$ cat config.mk
export PLATFORM = asap7
export DESIGN_NAME = fpu_operand_unpack_flat
export DESIGN_NICKNAME = d
export VERILOG_FILES = /design/src/rtl/fpu_unpack_if.sv /design/src/rtl/fpu_operand_unpack.sv /design/src/flat_wrapper.sv
export SDC_FILE = /design/constraint.sdc
export NUM_CORES = 1
export LEC_CHECK = 0
export BUFFER_PORTS_ARGS = -buffer_cell BUFx2_ASAP7_75t_R
export CAP_MARGIN = 0
export CORE_AREA = 1 1 30 30.2
export CORNER = BC
export CTS_CLUSTER_SIZE = 16
export DETAILED_ROUTE_END_ITERATION = 6
export DIE_AREA = 0 0 31 31.2
export GPL_ROUTABILITY_DRIVEN = 0
export PLACE_DENSITY_LB_ADDON = 0.05
export SKIP_CTS_REPAIR_TIMING = 1
export SYNTH_ARGS = -nofsm -noshare
export SYNTH_HDL_FRONTEND = slang
export SYNTH_SLANG_ARGS = --single-unit
$ cat constraint.sdc
# times in ps, capacitances in fF
create_clock -name clk_i -period 1040 [get_ports clk_i]
set_input_delay 52 -clock clk_i [delete_from_list [all_inputs] [get_ports clk_i]]
set_output_delay 52 -clock clk_i [all_outputs]
set_load 1 [all_outputs]
$ cat src/rtl/fpu_unpack_if.sv
// Operand/bundle handshake bus between the FPU issue logic and the operand unpacker.
interface fpu_unpack_if #(
  parameter int TAG_W = 5
);
  logic             flush_i;
  logic             in_valid_i;
  logic             in_ready_o;
  logic [31:0]      rs1_i;
  logic [31:0]      rs2_i;
  logic [TAG_W-1:0] tag_i;
  logic             out_valid_o;
  logic             out_ready_i;
  logic [31:0]      rs1_o;
  logic [31:0]      rs2_o;
  logic [9:0]       rs1Exp_o;
  logic [9:0]       rs2Exp_o;
  logic [23:0]      rs1Sig_o;
  logic [23:0]      rs2Sig_o;
  logic [5:0]       rs1Class_o;
  logic [5:0]       rs2Class_o;
  logic [TAG_W-1:0] tag_o;

  // Issue side drives operands and consumes the unpacked bundle.
  modport master (
    output flush_i, in_valid_i, rs1_i, rs2_i, tag_i, out_ready_i,
    input  in_ready_o, out_valid_o, rs1_o, rs2_o, rs1Exp_o, rs2Exp_o,
           rs1Sig_o, rs2Sig_o, rs1Class_o, rs2Class_o, tag_o
  );

  modport slave (
    input  flush_i, in_valid_i, rs1_i, rs2_i, tag_i, out_ready_i,
    output in_ready_o, out_valid_o, rs1_o, rs2_o, rs1Exp_o, rs2Exp_o,
           rs1Sig_o, rs2Sig_o, rs1Class_o, rs2Class_o, tag_o
  );
endinterface

$ cat src/rtl/fpu_operand_unpack.sv
// Two-stage unpacker: stage 1 classifies and finds the subnormal shift,
// stage 2 shifts the significand and forms the unbiased exponent.
module fpu_operand_unpack #(
  parameter int NORMALIZE_SUBNORM = 1,
  parameter int TAG_W             = 5
) (
  input logic         clk_i,
  input logic         rst_i,
  fpu_unpack_if.slave io
);
  localparam int CLS_ZERO = 0;
  localparam int CLS_SUB  = 1;
  localparam int CLS_NORM = 2;
  localparam int CLS_INF  = 3;
  localparam int CLS_SNAN = 4;
  localparam int CLS_QNAN = 5;

  logic s1_valid_reg, s2_valid_reg;
  logic s2_adv, s1_adv, accept;
  logic [TAG_W-1:0] s1_tag_reg, s2_tag_reg;

  assign s2_adv        = !s2_valid_reg || io.out_ready_i;
  assign s1_adv        = s1_valid_reg && s2_adv;
  assign io.in_ready_o = !s1_valid_reg || s2_adv;
  assign accept        = io.in_valid_i && io.in_ready_o;

  always_ff @(posedge clk_i or posedge rst_i) begin
    if (rst_i) begin
      s1_valid_reg <= 1'b0;
      s2_valid_reg <= 1'b0;
    end else if (io.flush_i) begin
      s1_valid_reg <= 1'b0;
      s2_valid_reg <= 1'b0;
    end else begin
      if (s2_adv)        s2_valid_reg <= s1_valid_reg;
      if (io.in_ready_o) s1_valid_reg <= io.in_valid_i;
    end
  end

  always_ff @(posedge clk_i or posedge rst_i) begin
    if (rst_i) begin
      s1_tag_reg <= '0;
      s2_tag_reg <= '0;
    end else begin
      if (accept) s1_tag_reg <= io.tag_i;
      if (s1_adv) s2_tag_reg <= s1_tag_reg;
    end
  end

  genvar gi;
  for (gi = 0; gi < 2; gi++) begin : g_op
    logic [31:0] op_in;
    logic [7:0]  e_in;
    logic [22:0] f_in;
    logic [4:0]  msb_idx;
    logic [5:0]  cls_next;
    logic [4:0]  shamt_next;
    logic [31:0] s1_raw_reg;
    logic [5:0]  s1_cls_reg;
    logic [4:0]  s1_shamt_reg;
    logic [9:0]  exp_next;
    logic [23:0] sig_next;
    logic [31:0] s2_raw_reg;
    logic [9:0]  s2_exp_reg;
    logic [23:0] s2_sig_reg;
    logic [5:0]  s2_cls_reg;

    assign op_in = (gi == 0) ? io.rs1_i : io.rs2_i;
    assign e_in  = op_in[30:23];
    assign f_in  = op_in[22:0];

    always_comb begin
      msb_idx    = '0;
      cls_next   = '0;
      shamt_next = '0;
      for (int i = 0; i < 23; i++) begin
        if (f_in[i]) msb_idx = 5'(i);
      end
      if (e_in == 8'h00) begin
        if (f_in == '0) begin
          cls_next[CLS_ZERO] = 1'b1;
        end else begin
          cls_next[CLS_SUB] = 1'b1;
          // Shift that brings the leading one of F up to the hidden-bit position.
          if (NORMALIZE_SUBNORM != 0) shamt_next = 5'd23 - msb_idx;
        end
      end else if (e_in == 8'hFF) begin
        if (f_in == '0)     cls_next[CLS_INF]  = 1'b1;
        else if (f_in[22])  cls_next[CLS_QNAN] = 1'b1;
        else                cls_next[CLS_SNAN] = 1'b1;
      end else begin
        cls_next[CLS_NORM] = 1'b1;
      end
    end

    always_ff @(posedge clk_i or posedge rst_i) begin
      if (rst_i) begin
        s1_raw_reg   <= '0;
        s1_cls_reg   <= '0;
        s1_shamt_reg <= '0;
      end else if (accept) begin
        s1_raw_reg   <= op_in;
        s1_cls_reg   <= cls_next;
        s1_shamt_reg <= shamt_next;
      end
    end

    always_comb begin
      exp_next = '0;
      sig_next = '0;
      if (s1_cls_reg[CLS_SUB]) begin
        // Every subnormal starts at exponent -126; each shift step lowers it by one.
        sig_next = {1'b0, s1_raw_reg[22:0]} << s1_shamt_reg;
        exp_next = 10'h382 - {5'd0, s1_shamt_reg};
      end else if (s1_cls_reg[CLS_NORM]) begin
        sig_next = {1'b1, s1_raw_reg[22:0]};
        exp_next = {2'b00, s1_raw_reg[30:23]} - 10'd127;
      end else if (s1_cls_reg[CLS_INF]) begin
        sig_next = 24'h800000;
        exp_next = 10'd128;
      end else if (s1_cls_reg[CLS_SNAN] || s1_cls_reg[CLS_QNAN]) begin
        sig_next = {1'b1, s1_raw_reg[22:0]};
        exp_next = 10'd128;
      end
    end

    always_ff @(posedge clk_i or posedge rst_i) begin
      if (rst_i) begin
        s2_raw_reg <= '0;
        s2_exp_reg <= '0;
        s2_sig_reg <= '0;
        s2_cls_reg <= '0;
      end else if (s1_adv) begin
        s2_raw_reg <= s1_raw_reg;
        s2_exp_reg <= exp_next;
        s2_sig_reg <= sig_next;
        s2_cls_reg <= s1_cls_reg;
      end
    end
  end

  assign io.out_valid_o = s2_valid_reg;
  assign io.tag_o       = s2_tag_reg;
  assign io.rs1_o       = g_op[0].s2_raw_reg;
  assign io.rs2_o       = g_op[1].s2_raw_reg;
  assign io.rs1Exp_o    = g_op[0].s2_exp_reg;
  assign io.rs2Exp_o    = g_op[1].s2_exp_reg;
  assign io.rs1Sig_o    = g_op[0].s2_sig_reg;
  assign io.rs2Sig_o    = g_op[1].s2_sig_reg;
  assign io.rs1Class_o  = g_op[0].s2_cls_reg;
  assign io.rs2Class_o  = g_op[1].s2_cls_reg;
endmodule

$ cat src/flat_wrapper.sv
// flat-port wrapper written by rule: the top's interface ports become plain ports
module fpu_operand_unpack_flat 
#(
  parameter int NORMALIZE_SUBNORM = 1,
  parameter int TAG_W             = 5
)
  (clk_i, rst_i, io_flush_i, io_in_valid_i, io_rs1_i, io_rs2_i, io_tag_i, io_out_ready_i, io_in_ready_o, io_out_valid_o, io_rs1_o, io_rs2_o, io_rs1Exp_o, io_rs2Exp_o, io_rs1Sig_o, io_rs2Sig_o, io_rs1Class_o, io_rs2Class_o, io_tag_o);
  fpu_unpack_if #(.TAG_W(TAG_W)) io_i ();
  input logic clk_i;
  input logic rst_i;
  input wire logic [$bits(io_i.flush_i)-1:0] io_flush_i;
  input wire logic [$bits(io_i.in_valid_i)-1:0] io_in_valid_i;
  input wire logic [$bits(io_i.rs1_i)-1:0] io_rs1_i;
  input wire logic [$bits(io_i.rs2_i)-1:0] io_rs2_i;
  input wire logic [$bits(io_i.tag_i)-1:0] io_tag_i;
  input wire logic [$bits(io_i.out_ready_i)-1:0] io_out_ready_i;
  output wire logic [$bits(io_i.in_ready_o)-1:0] io_in_ready_o;
  output wire logic [$bits(io_i.out_valid_o)-1:0] io_out_valid_o;
  output wire logic [$bits(io_i.rs1_o)-1:0] io_rs1_o;
  output wire logic [$bits(io_i.rs2_o)-1:0] io_rs2_o;
  output wire logic [$bits(io_i.rs1Exp_o)-1:0] io_rs1Exp_o;
  output wire logic [$bits(io_i.rs2Exp_o)-1:0] io_rs2Exp_o;
  output wire logic [$bits(io_i.rs1Sig_o)-1:0] io_rs1Sig_o;
  output wire logic [$bits(io_i.rs2Sig_o)-1:0] io_rs2Sig_o;
  output wire logic [$bits(io_i.rs1Class_o)-1:0] io_rs1Class_o;
  output wire logic [$bits(io_i.rs2Class_o)-1:0] io_rs2Class_o;
  output wire logic [$bits(io_i.tag_o)-1:0] io_tag_o;
  assign io_i.flush_i = io_flush_i;
  assign io_i.in_valid_i = io_in_valid_i;
  assign io_i.rs1_i = io_rs1_i;
  assign io_i.rs2_i = io_rs2_i;
  assign io_i.tag_i = io_tag_i;
  assign io_i.out_ready_i = io_out_ready_i;
  assign io_in_ready_o = io_i.in_ready_o;
  assign io_out_valid_o = io_i.out_valid_o;
  assign io_rs1_o = io_i.rs1_o;
  assign io_rs2_o = io_i.rs2_o;
  assign io_rs1Exp_o = io_i.rs1Exp_o;
  assign io_rs2Exp_o = io_i.rs2Exp_o;
  assign io_rs1Sig_o = io_i.rs1Sig_o;
  assign io_rs2Sig_o = io_i.rs2Sig_o;
  assign io_rs1Class_o = io_i.rs1Class_o;
  assign io_rs2Class_o = io_i.rs2Class_o;
  assign io_tag_o = io_i.tag_o;
  fpu_operand_unpack #(.NORMALIZE_SUBNORM(NORMALIZE_SUBNORM), .TAG_W(TAG_W)) u_core (.clk_i(clk_i), .rst_i(rst_i), .io(io_i));
endmodule
Yosys cells after proc, flatten, opt, wreduce, memory -nomap -nowiden:

Index checks and enable logic that the tools add are counted.

* register bits after elaboration: 242
* bits of input ports: 74
* output and inout bits: 151

* $add $sub $neg: 6
* equality and inequality tests: 2
* shifts and indexed selects: 2
* multiplexer cells: 86
* reductions and logical operators: 14

Operator list (count)
* $mux 24: 8
* $mux 5: 18
* $mux 4: 18
* $mux 10: 6
* $shl 23x5->24: 2
* $logic_not 23->1: 2
* $mux 3: 10
* $sub 8x6->9 const A: 2
* $sub 8x7->9 const B: 2
* $eq 8x8->1 const B: 2
* $logic_not 8->1: 2
* $mux 1: 16
* $mux 2: 8
* $mux 8: 2
* $sub 5x5->5 const A: 2
* $logic_or 1x1->1: 4
* $reduce_bool 2->1: 2
* $logic_and 1x1->1: 2
* $logic_not 1->1: 2

Logic depth before layout (Yosys ltp):

Gate-level depths: netlist of the first run.

* depth after elaboration: 25
* depth in mapped cells: 8
* gate-level depth less buffers: 6

Worst setup path before layout of the first run:

No wires, ideal clock.

* kind: reg2reg
* start point: register u_core.s2_valid_reg (netlist: u_core.io.out_valid_o)
* end point: register u_core.g_op[0].s2_raw_reg[27] (netlist: u_core.io.rs1_o[27])
* library setup time: 14.7 ps
* data arrival time: 207.0 ps
* data required time: 1025.3 ps
* path slack: 818.4 ps
* stages on the path, launching flop included: 9
* buffers on the path: 4
* cell sequence: DFFASRHQNx1 OR2x2 BUFx2 AND2x2 BUFx2 BUFx2 BUFx2 NAND2x1 OA21x2

* word-level cells in the longest chain between the ends: 3

Ends and longest elaborated chain
* start: declaration: line fpu_operand_unpack.sv:18 `logic s1_valid_reg, s2_valid_reg;`
* start signal: assignment: line fpu_operand_unpack.sv:35 `if (s2_adv) s2_valid_reg <= s1_valid_reg;`
* $logic_not 1->1: line fpu_operand_unpack.sv:22 `assign s2_adv = !s2_valid_reg || io.out_ready_i;`
* $logic_or 1x1->1: line fpu_operand_unpack.sv:22
* $logic_and 1x1->1: line fpu_operand_unpack.sv:23 `assign s1_adv = s1_valid_reg && s2_adv;`
* end signal: assignment: line fpu_operand_unpack.sv:134 `s2_raw_reg <= s1_raw_reg;`
* end: declaration: line fpu_operand_unpack.sv:63 `logic [31:0] s2_raw_reg;`

No other way between the ends.
A chain may end at the register's enable or synchronous reset.

Worst setup path in the final report of the first run:

* start point: register u_core.s2_valid_reg (netlist: u_core.io.out_valid_o)
* end point: register u_core.g_op[0].s1_shamt_reg[0]

* word-level cells in the longest chain between the ends: 4

Ends and longest elaborated chain
* $logic_not 1->1: line fpu_operand_unpack.sv:22
* $logic_or 1x1->1: line fpu_operand_unpack.sv:22
* $logic_or 1x1->1: line fpu_operand_unpack.sv:24 `assign io.in_ready_o = !s1_valid_reg || s2_adv;`
* $logic_and 1x1->1: line fpu_operand_unpack.sv:25 `assign accept = io.in_valid_i && io.in_ready_o;`
* end signal: assignment: line fpu_operand_unpack.sv:104 `s1_shamt_reg <= shamt_next;`
* end: declaration: line fpu_operand_unpack.sv:60 `logic [4:0] s1_shamt_reg;`

No other way between the ends.

==> impl_metrics.yaml, run 1 <==
global_routing:
  grt_pass1_vias: 14405
  gr-total-overflow: 0
  grt_pass1_wl_mm: 9.67
  grt_max_degree: 96
  grt_util_all_layers: 0.0819
cells_and_area:
  drive_gt1_frac: 0.346
  n_antenna_cell: 0
  area_delta_synth_final_pct: 17.5
  postLayoutCellArea_um2: 244
  num-nets-final: 2055
  largest_reg_flops: 64
synth:
  synth_area_per_cell_um2: 0.134
  synth-seq-cells: 240
  synth_warnings: 1
  synth_area_um2: 208
  synth-seq-area-share: 0.438
  ys_types: 41
  synth_cells: 1555
floorplanning:
  rows: 107
  die_area_um2: 967
  die_w_um: 31
  ios: 225
  die_h_um: 31.2
  start_util: 0.248
  core-area_um2: 836
route:
  drt-total-wl_mm: 6.82
  drt_iter0_drc: 339
  routedWlPerCell_um: 3.03
  first_pass_iters: 4
  via_per_inst: 7.29
  ant_nets: 0
  vias: 16393
  drc_errors: 0
setup_path:
  required_ps: 1098
  reg2reg_from: "u_core.io.out_valid_o"
  cp.arrival_ps: 462
  reg2reg_to: "u_core.g_op[0].s1_shamt_reg[0]"
  crit_type: "register to register"
  cp_max_fo: 63
  start_kind: "register"
  cp-end-kind: "register"
  r2r_cells: 8
  worst-r2r-setup-slack_ps: 635
sta:
  drv_slew: 0
  slew_headroom: 0.258
  finalSetupViolCount: 0
  rsz0062_at_grt: "false"
  tightest_slew_ps: 237
  fin_crit_ps: 405
  finalHoldViolCount: 0
  clock_skew_ps: 7.04
  tns_ps: 0
  period_share: 0.389
  fmax_ghz: 2.47
hold_path:
  hold_path_class: "input port to register"
  hold_start: "io_rs1_i[22]"
  holdPathStages: 2
  hold-path-endpoint: "u_core.g_op[0].s1_cls_reg[5]"
power_and_ir_drop:
  swShare: 0.311
  power_leakage_nw: 121
  p_int_w: 0.000644
  seqPwrFrac: 0.408
  power.density_mw_per_mm2: 3830
  pwr-share-comb: 0.289
  vdd_drop_max_mv: 1.93
  p_switching_w: 0.000290
  p_clk_frac: 0.302
placed_design:
  dp_hpwl_mm: 5.03
  io_buffers: 224
  dpl_cell_area_um2: 235
clock_network:
  cts_inserted_buffers: 18
  clk_transition_reported_paths_ps: 11
  cts_sinks: 240
  htree_levels: 1
  clk_latency_ps: 70
  clockBufferDepth: 3
  cts_tree: "done"
  root_buffer: "BUFx8"
job:
  cap_violations: 0
status:
  status: "completed"
## critical path: stages, from the launching register on
cell and delay (ps):
DFFASRHQNx1 50, OR3x1 24, BUFx3 39, NAND2x2 70, BUFx3 50, NOR2x1 38, NAND2x1 30, NOR2x1 13
AO221x1 22
## final cells by class
cell class,instances,area (µm²)
multi-input combinational,948,97.2
tap,268,7.81
fill,4122,592
inverter,247,10.9
clock buffer,19,5.66
timing repair buffer,286,21.1
sequential,240,91.0
tie,240,10.5
## power by group through the flow
stage	clock network (W)	logic (W)	registers, W
after floorplan	0	0.000188	0.000388
after global placement	0	0.000270	0.000388
after detailed placement	0	0.000270	0.000388
after CTS	0.000291	0.000271	0.000382
after global routing	0.000301	0.000288	0.000384
final	0.000282	0.000270	0.000381
## kinds of logic (layout without fill, tap and decap cells)
kind of cell / count (synthesis) / count (layout) / synth area share
AO/OA/AOI/OAI: 535 / 535 / 0.282
AND/OR/NAND/NOR: 400 / 400 / 0.175
buffers and inverters: 366 / 552 / 0.0951
flip-flops: 240 / 240 / 0.438
XOR/XNOR: 13 / 13 / 0.0100
other: 1 / 240 / 0.000211
## metal layers
| layer | GRT usage | vias to the layer above | part of all wire | routed length [µm] |
|---|---|---|---|---|
| M7 | 0 | - | 0 | 0 |
| M6 | 0 | 0 | 0 | 0 |
| M5 | 0.0191 | 2 | 0.036 | 247 |
| M4 | 0.0172 | 172 | 0.052 | 353 |
| M3 | 0.172 | 670 | 0.50 | 3410 |
| M2 | 0.190 | 9597 | 0.41 | 2800 |
| M1 | - | 5952 | - | - |
## cell usage in the layout, fill, tap and decap left out, types with 11 or more instances in the layout
cell	Yosys	final
BUFx3	3	11
NOR2x1	29	29
BUFx16f	0	16
AND3x1	43	43
NAND2x1	125	123
TIEHIx1	1	240
AO32x1	17	17
OAI21x1	13	13
OA21x2	214	214
OA211x2	82	82
INVx1	245	244
AND4x1	17	17
AO21x1	117	117
BUFx2	112	274
AND2x2	24	23
OR3x1	111	111
OR4x1	18	18
AO221x1	39	39
DFFASRHQNx1	240	240
OR2x2	16	16
## synthesized netlist by cell type, drive strengths merged
cell type | instances | area share
OR2 | 19 | 0.0084
NOR2 | 29 | 0.012
AO221 | 39 | 0.027
OR4 | 21 | 0.011
AOI22 | 3 | 0.0021
NAND2 | 125 | 0.053
INV | 247 | 0.052
TIEHI | 1 | 0.00021
OAI21 | 13 | 0.0073
AND2 | 25 | 0.011
BUF | 119 | 0.043
AND3 | 43 | 0.018
AO21 | 117 | 0.049
OAI22 | 10 | 0.0070
NOR3 | 1 | 0.00077
AO222 | 10 | 0.0084
OA211 | 82 | 0.046
AOI221 | 2 | 0.0020
AOI211 | 4 | 0.0034
OR3 | 113 | 0.048
XNOR2 | 9 | 0.0069
AO32 | 17 | 0.0095
OA22 | 5 | 0.0035
OR5 | 4 | 0.0023
XOR2 | 4 | 0.0031
AOI21 | 10 | 0.0056
NAND3 | 1 | 0.0014
AO22 | 9 | 0.0057
OA21 | 214 | 0.11
AND4 | 17 | 0.0084
AND5 | 2 | 0.0011
DFFASRHQN | 240 | 0.44
## per-stage QoR
| stage | hold slack, ps | instances | utilization | worst slack [ps] | total power (W) |
|---|---|---|---|---|---|
| after floorplan | 37.2 | 1794 | - | 532 | 0.000576 |
| after global placement | 40.0 | 2179 | 0.281 | 627 | 0.000658 |
| after detailed placement | 39.4 | 2179 | 0.281 | 622 | 0.000658 |
| after CTS | -8.84 | 2198 | 0.288 | 635 | 0.000944 |
| after global routing | 0.0230 | 2248 | 0.292 | 600 | 0.000973 |
| final | 3.55 | 2248 | 0.292 | 635 | 0.000934 |
## how the worst max path moves through the flow
stage                                     endpoint  slack (ps)                  start  cells past startpoint
floorplan             u_core.g_op[0].s1_cls_reg[0]         532                  rst_i                      1
global placement    u_core.g_op[0].s1_shamt_reg[0]         627         io_out_ready_i                      9
detailed placement  u_core.g_op[0].s1_shamt_reg[0]         622         io_out_ready_i                      9
CTS                 u_core.g_op[0].s1_shamt_reg[0]         635  u_core.io.out_valid_o                      8
global route        u_core.g_op[0].s1_shamt_reg[0]         600  u_core.io.out_valid_o                      8
finish              u_core.g_op[0].s1_shamt_reg[0]         635  u_core.io.out_valid_o                      8
(Power assumes the default switching activity.)
==> run 2, diff against run 1 <==
ABC_AREA = 1   (was unset)
CORE_AREA = 1 1 29.8 30   (was 1 1 30 30.2)
DIE_AREA = 0 0 30.8 31   (was 0 0 31 31.2)
clock period = 395 ps   (was 1040 ps; I/O delays follow)
==> impl_metrics.yaml, run 2 <==
setup_path:
  cp.arrival_ps: 363
  start_kind: "register"
  reg2reg_from: "u_core.g_op[1].s1_shamt_reg[0]"
  worst-r2r-setup-slack_ps: 88
  cp_max_fo: 22
  reg2reg_to: "u_core.io.rs2Sig_o[22]"
  r2r_cells: 10
  required_ps: 451
  crit_type: "register to register"
  cp-end-kind: "register"
hold_path:
  holdPathStages: 5
  hold-path-endpoint: "u_core.g_op[1].s1_shamt_reg[1]"
  hold_start: "io_rs2_i[18]"
  hold_path_class: "input port to register"
route:
  drt-total-wl_mm: 6.57
  ant_nets: 0
  first_pass_iters: 4
  via_per_inst: 6.56
  vias: 16708
  routedWlPerCell_um: 2.58
  drc_errors: 0
  drt_iter0_drc: 434
floorplanning:
  ios: 225
  core-area_um2: 830
  die_h_um: 31
  start_util: 0.247
  rows: 107
  die_w_um: 30.8
  die_area_um2: 955
placed_design:
  io_buffers: 224
  dp_slack_ps: 95.2
  dp_hpwl_mm: 4.86
sta:
  drv_slew: 0
  rsz0062_at_grt: "false"
  slew_headroom: 0.384
  whs_ps: 1.74
  fmax_ghz: 3.26
  finalSetupViolCount: 0
  period_share: 0.776
  finalHoldViolCount: 0
  tns_ps: 0
  fin_crit_ps: 307
  tightest_slew_ps: 197
  clock_skew_ps: 8.24
  worst_slack_ps: 88.3
power_and_ir_drop:
  seqPwrFrac: 0.387
  pwr-share-comb: 0.290
  vdd_drop_max_mv: 3.65
  p_clk_frac: 0.324
  swShare: 0.331
  power.density_mw_per_mm2: 9450
  finalPower_w: 0.00245
  power_leakage_nw: 124
  p_int_w: 0.00164
  p_switching_w: 0.000812
cells_and_area:
  fin_util: 0.313
  area_delta_synth_final_pct: 26.7
  layout_commonest_cell: "BUFx2"
  drive_gt1_frac: 0.322
  num-nets-final: 2349
  final_cell_mix: "484 x BUFx2, 293 x AO21x1, 284 x INVx1, 240 x DFFASRHQNx1, 240 x TIEHIx1"
  n_antenna_cell: 0
  largest_reg_flops: 64
clock_network:
  htree_levels: 1
  clk_latency_ps: 70
  cts_tree: "done"
  cts_inserted_buffers: 19
  root_buffer: "BUFx8"
  clk_transition_reported_paths_ps: 14
  clockBufferDepth: 3
  cts_sinks: 240
status:
  status: "completed"
synth:
  synth-seq-area-share: 0.444
  ys_top_cells_by_area: "DFFASRHQNx1 44%, AO21x1 13%, NOR2x1 10%"
  async_flop_share: 1.00
  synth_largest_area_cell: "DFFASRHQNx1"
  synth_top_area_share: 0.444
  synth_warnings: 1
  synthFlopType: "DFFASRHQNx1"
  ys_types: 38
  synth_area_um2: 205
  synth-seq-cells: 240
  yosys-top-cells-count: "293 x AO21x1, 286 x INVx1, 240 x DFFASRHQNx1, 240 x NOR2x1, 97 x AND2x2"
  synth_area_per_cell_um2: 0.128
  synth_cells: 1603
  synth.most_common_cell: "AO21x1"
global_routing:
  grt_pass1_vias: 13873
  grt_pass1_wl_mm: 9.22
  grt_max_degree: 88
  grt_util_all_layers: 0.0784
  gr-total-overflow: 0
job:
  cap_violations: 0
## run 2: cell types whose count changed in the layout (fill, tap and decap cells not counted), moves of 58 or more
cell	delta
OA211x2	-66
AND2x2	+74
NAND2x1	-58
BUFx2	+210
NOR2x1	+209
OR3x1	-107
AO21x1	+176
OA21x2	-150
## run 2: kinds of logic after synthesis
| family | Yosys count | synth area share |
|---|---|---|
| other cells | 1 | 0.000213 |
| compound gates | 514 | 0.255 |
| flops | 240 | 0.444 |
| xor+xnor | 1 | 0.000782 |
| simple gates | 466 | 0.202 |
| buf+inv | 381 | 0.0983 |
## run 2: final cells by class
cell class,instances,area [µm²]
Fill cell,4240,570
Multi-Input combinational cell,981,93.9
Sequential cell,240,91.0
Timing Repair Buffer,502,37.2
Inverter,291,12.9
Tie cell,240,10.5
Tap cell,268,7.81
Clock buffer,21,5.90
Clock inverter,3,0.569
## run 2: critical path: stages, from the launching register on
cell	delay, ps
DFFASRHQNx1	94
INVx2	50
AO21x1	30
AND2x2	17
AO21x1	20
NOR2x1	8
AO21x1	16
NAND2x1	10
OA21x2	20
NAND2x1	7
AO21x2	16
## run 2: metrics by stage
stage / cell area (µm²) / cells
after floorplan: 215 / 1842
after global placement: 234 / 2263
after detailed placement: 234 / 2263
after CTS: 241 / 2287
after global routing: 260 / 2546
final: 260 / 2546
## run 2: per-layer routing
layer / up-vias / wire length [µm] / GRT usage / part of all wire
M7: - / 0 / 0 / 0
M6: 0 / 0 / 0 / 0
M5: 0 / 131 / 0.0144 / 0.020
M4: 134 / 419 / 0.0204 / 0.064
M3: 700 / 2730 / 0.130 / 0.42
M2: 9582 / 3280 / 0.223 / 0.50
M1: 6292 / - / - / -
## run 2: worst max-delay path by stage
| stage | startpoint | endpoint | slack [ps] | depth (start not counted) |
|---|---|---|---|---|
| global route | u_core.g_op[1].s1_shamt_reg[0] | u_core.io.rs2Sig_o[22] | 79 | 10 |
| detailed placement | u_core.g_op[1].s1_shamt_reg[0] | u_core.io.rs2Sig_o[22] | 95 | 10 |
| global placement | u_core.g_op[1].s1_shamt_reg[0] | u_core.io.rs2Sig_o[22] | 98 | 10 |
| floorplan | rst_i | u_core.g_op[0].s1_cls_reg[0] | 152 | 1 |
| finish | u_core.g_op[1].s1_shamt_reg[0] | u_core.io.rs2Sig_o[22] | 88 | 10 |
| CTS | u_core.g_op[1].s1_shamt_reg[0] | u_core.io.rs2Sig_o[22] | 94 | 10 |
## run 2: power by group through the flow
stage | Clock [W] | Sequential, W | Combinational (W)
6_report | 0.000794 | 0.000950 | 0.000711
5_1_grt | 0.000844 | 0.000957 | 0.000756
3_5_place_dp | 0 | 0.000965 | 0.000650
2_1_floorplan | 0 | 0.000950 | 0.000447
4_1_cts | 0.000816 | 0.000951 | 0.000652
3_3_place_gp | 0 | 0.000966 | 0.000651
==> run 3, diff against run 2 <==
ABC_AREA = 0   (was 1)
CORE_AREA = 1 1 30 30.2   (was 1 1 29.8 30)
DIE_AREA = 0 0 31 31.2   (was 0 0 30.8 31)
clock period = 290 ps   (was 395 ps; I/O delays follow)
==> impl_metrics.yaml, run 3 (synthesis gave the netlist of run 1 again) <==
cells_and_area:
  final_cell_mix: "504 x BUFx2, 244 x INVx1, 240 x DFFASRHQNx1, 240 x TIEHIx1, 214 x OA21x2"
  n_antenna_cell: 0
  area_delta_synth_final_pct: 27.2
  num-nets-final: 2317
  largest_reg_flops: 64
  fin_util: 0.316
  drive_gt1_frac: 0.422
  fillers: 4278
  layout_commonest_cell: "BUFx2"
sta:
  whs_ps: 2.27
  finalSetupViolCount: 0
  period_share: 0.827
  drv_slew: 0
  fmax_ghz: 4.17
  slew_headroom: 0.586
  finalHoldViolCount: 0
  clock_skew_ps: 5.81
  tns_ps: 0
  tightest_slew_ps: 132
  fin_crit_ps: 240
  worst_slack_ps: 50.1
  rsz0062_at_grt: "false"
floorplanning:
  die_area_um2: 967
  die_w_um: 31
  start_util: 0.248
  die_h_um: 31.2
  core-area_um2: 836
  rows: 107
  ios: 225
global_routing:
  grt_max_degree: 73
  gr-total-overflow: 0
  grt_pass1_vias: 14597
  grt_pass1_wl_mm: 9.79
  grt_util_all_layers: 0.0832
clock_network:
  htree_levels: 1
  clk_latency_ps: 67
  cts_tree: "done"
  root_buffer: "BUFx8"
  clk_transition_reported_paths_ps: 12
  cts_sinks: 240
  cts_inserted_buffers: 18
  clockBufferDepth: 3
setup_path:
  cp.arrival_ps: 225
  start_kind: "register"
  worst-r2r-setup-slack_ps: 51
  reg2reg_to: "u_core.io.rs1Sig_o[2]"
  reg2reg_from: "u_core.io.out_valid_o"
  cp_max_fo: 45
  cp-end-kind: "output pin"
  crit_type: "register to output pin"
  r2r_cells: 6
  required_ps: 276
hold_path:
  hold_start: "io_rs1_i[17]"
  hold_path_class: "input port to register"
  hold-path-endpoint: "u_core.g_op[0].s1_shamt_reg[0]"
  holdPathStages: 5
power_and_ir_drop:
  vdd_drop_max_mv: 5.73
  pwr-share-comb: 0.309
  power_leakage_nw: 136
  p_clk_frac: 0.296
  swShare: 0.312
  power.density_mw_per_mm2: 13100
  seqPwrFrac: 0.396
  p_switching_w: 0.00108
  finalPower_w: 0.00345
  p_int_w: 0.00237
route:
  drc_errors: 0
  vias: 17543
  via_per_inst: 6.99
  routedWlPerCell_um: 2.85
  drt-total-wl_mm: 7.16
  ant_nets: 0
  drt_iter0_drc: 389
  first_pass_iters: 4
placed_design:
  dp_slack_ps: 57.9
  io_buffers: 224
  dp_hpwl_mm: 5.26
job:
  cap_violations: 0
status:
  status: "completed"
[run 3: changes by cell type in the layout (fill, tap and decap cells not counted), sizes merged, moves of 46 or more]
cell   before  now
INV       293  247
AND2       99   25
OA211      16   82
OA21       64  214
OR3         4  113
AO21      299  117
NAND2      67  125
NOR2      240   29
[run 3: through the flow]
step | cells | area [µm²]
after CTS | 2230 | 244
final | 2510 | 264
after global placement | 2211 | 238
after detailed placement | 2211 | 238
after floorplan | 1794 | 218
after global routing | 2510 | 264
[run 3: area by class of cell]
| type | count | area, µm² | area share |
|---|---|---|---|
| flip-flops and latches | 240 | 91.0 | 0.344 |
| well taps | 268 | 7.81 | 0.0296 |
| tie cells | 240 | 10.5 | 0.0397 |
| clock buffers | 19 | 5.66 | 0.0214 |
| repair buffers | 548 | 41.3 | 0.156 |
| multi-input cells | 948 | 97.2 | 0.368 |
| inverters | 247 | 10.9 | 0.0412 |
[run 3: power by group through the flow]
stage               registers [W]  logic, W  clock network [W]
floorplan                 0.00138  0.000675                  0
global placement          0.00139  0.000982                  0
detailed placement        0.00139  0.000980                  0
CTS                       0.00137  0.000983            0.00105
global route              0.00137   0.00113            0.00109
finish                    0.00137   0.00107            0.00102
[run 3: metal layers]
layer  wire (µm)  global-route usage  up-vias
M7             0                   0        -
M6             0                   0        0
M5           218              0.0172        0
M4           329              0.0158      164
M3          3680               0.177      673
M2          2940               0.194    10230
M1             -                   -     6476
[run 3: worst max-delay path: stages (launching register included)]
cell and delay, ps:
DFFASRHQNx1 49, OR3x1 34, BUFx6f 27, BUFx2 28
[run 3: worst max-delay path by stage]
stage,start,end
2_1_floorplan,rst_i,u_core.g_op[0].s1_cls_reg[0]
3_3_place_gp,u_core.g_op[0].s1_shamt_reg[0],u_core.io.rs1Sig_o[14]
3_5_place_dp,u_core.io.out_valid_o,u_core.io.rs1Sig_o[2]
4_1_cts,u_core.io.out_valid_o,io_in_ready_o
5_1_grt,u_core.s1_valid_reg,io_in_ready_o
6_report,u_core.io.out_valid_o,io_in_ready_o
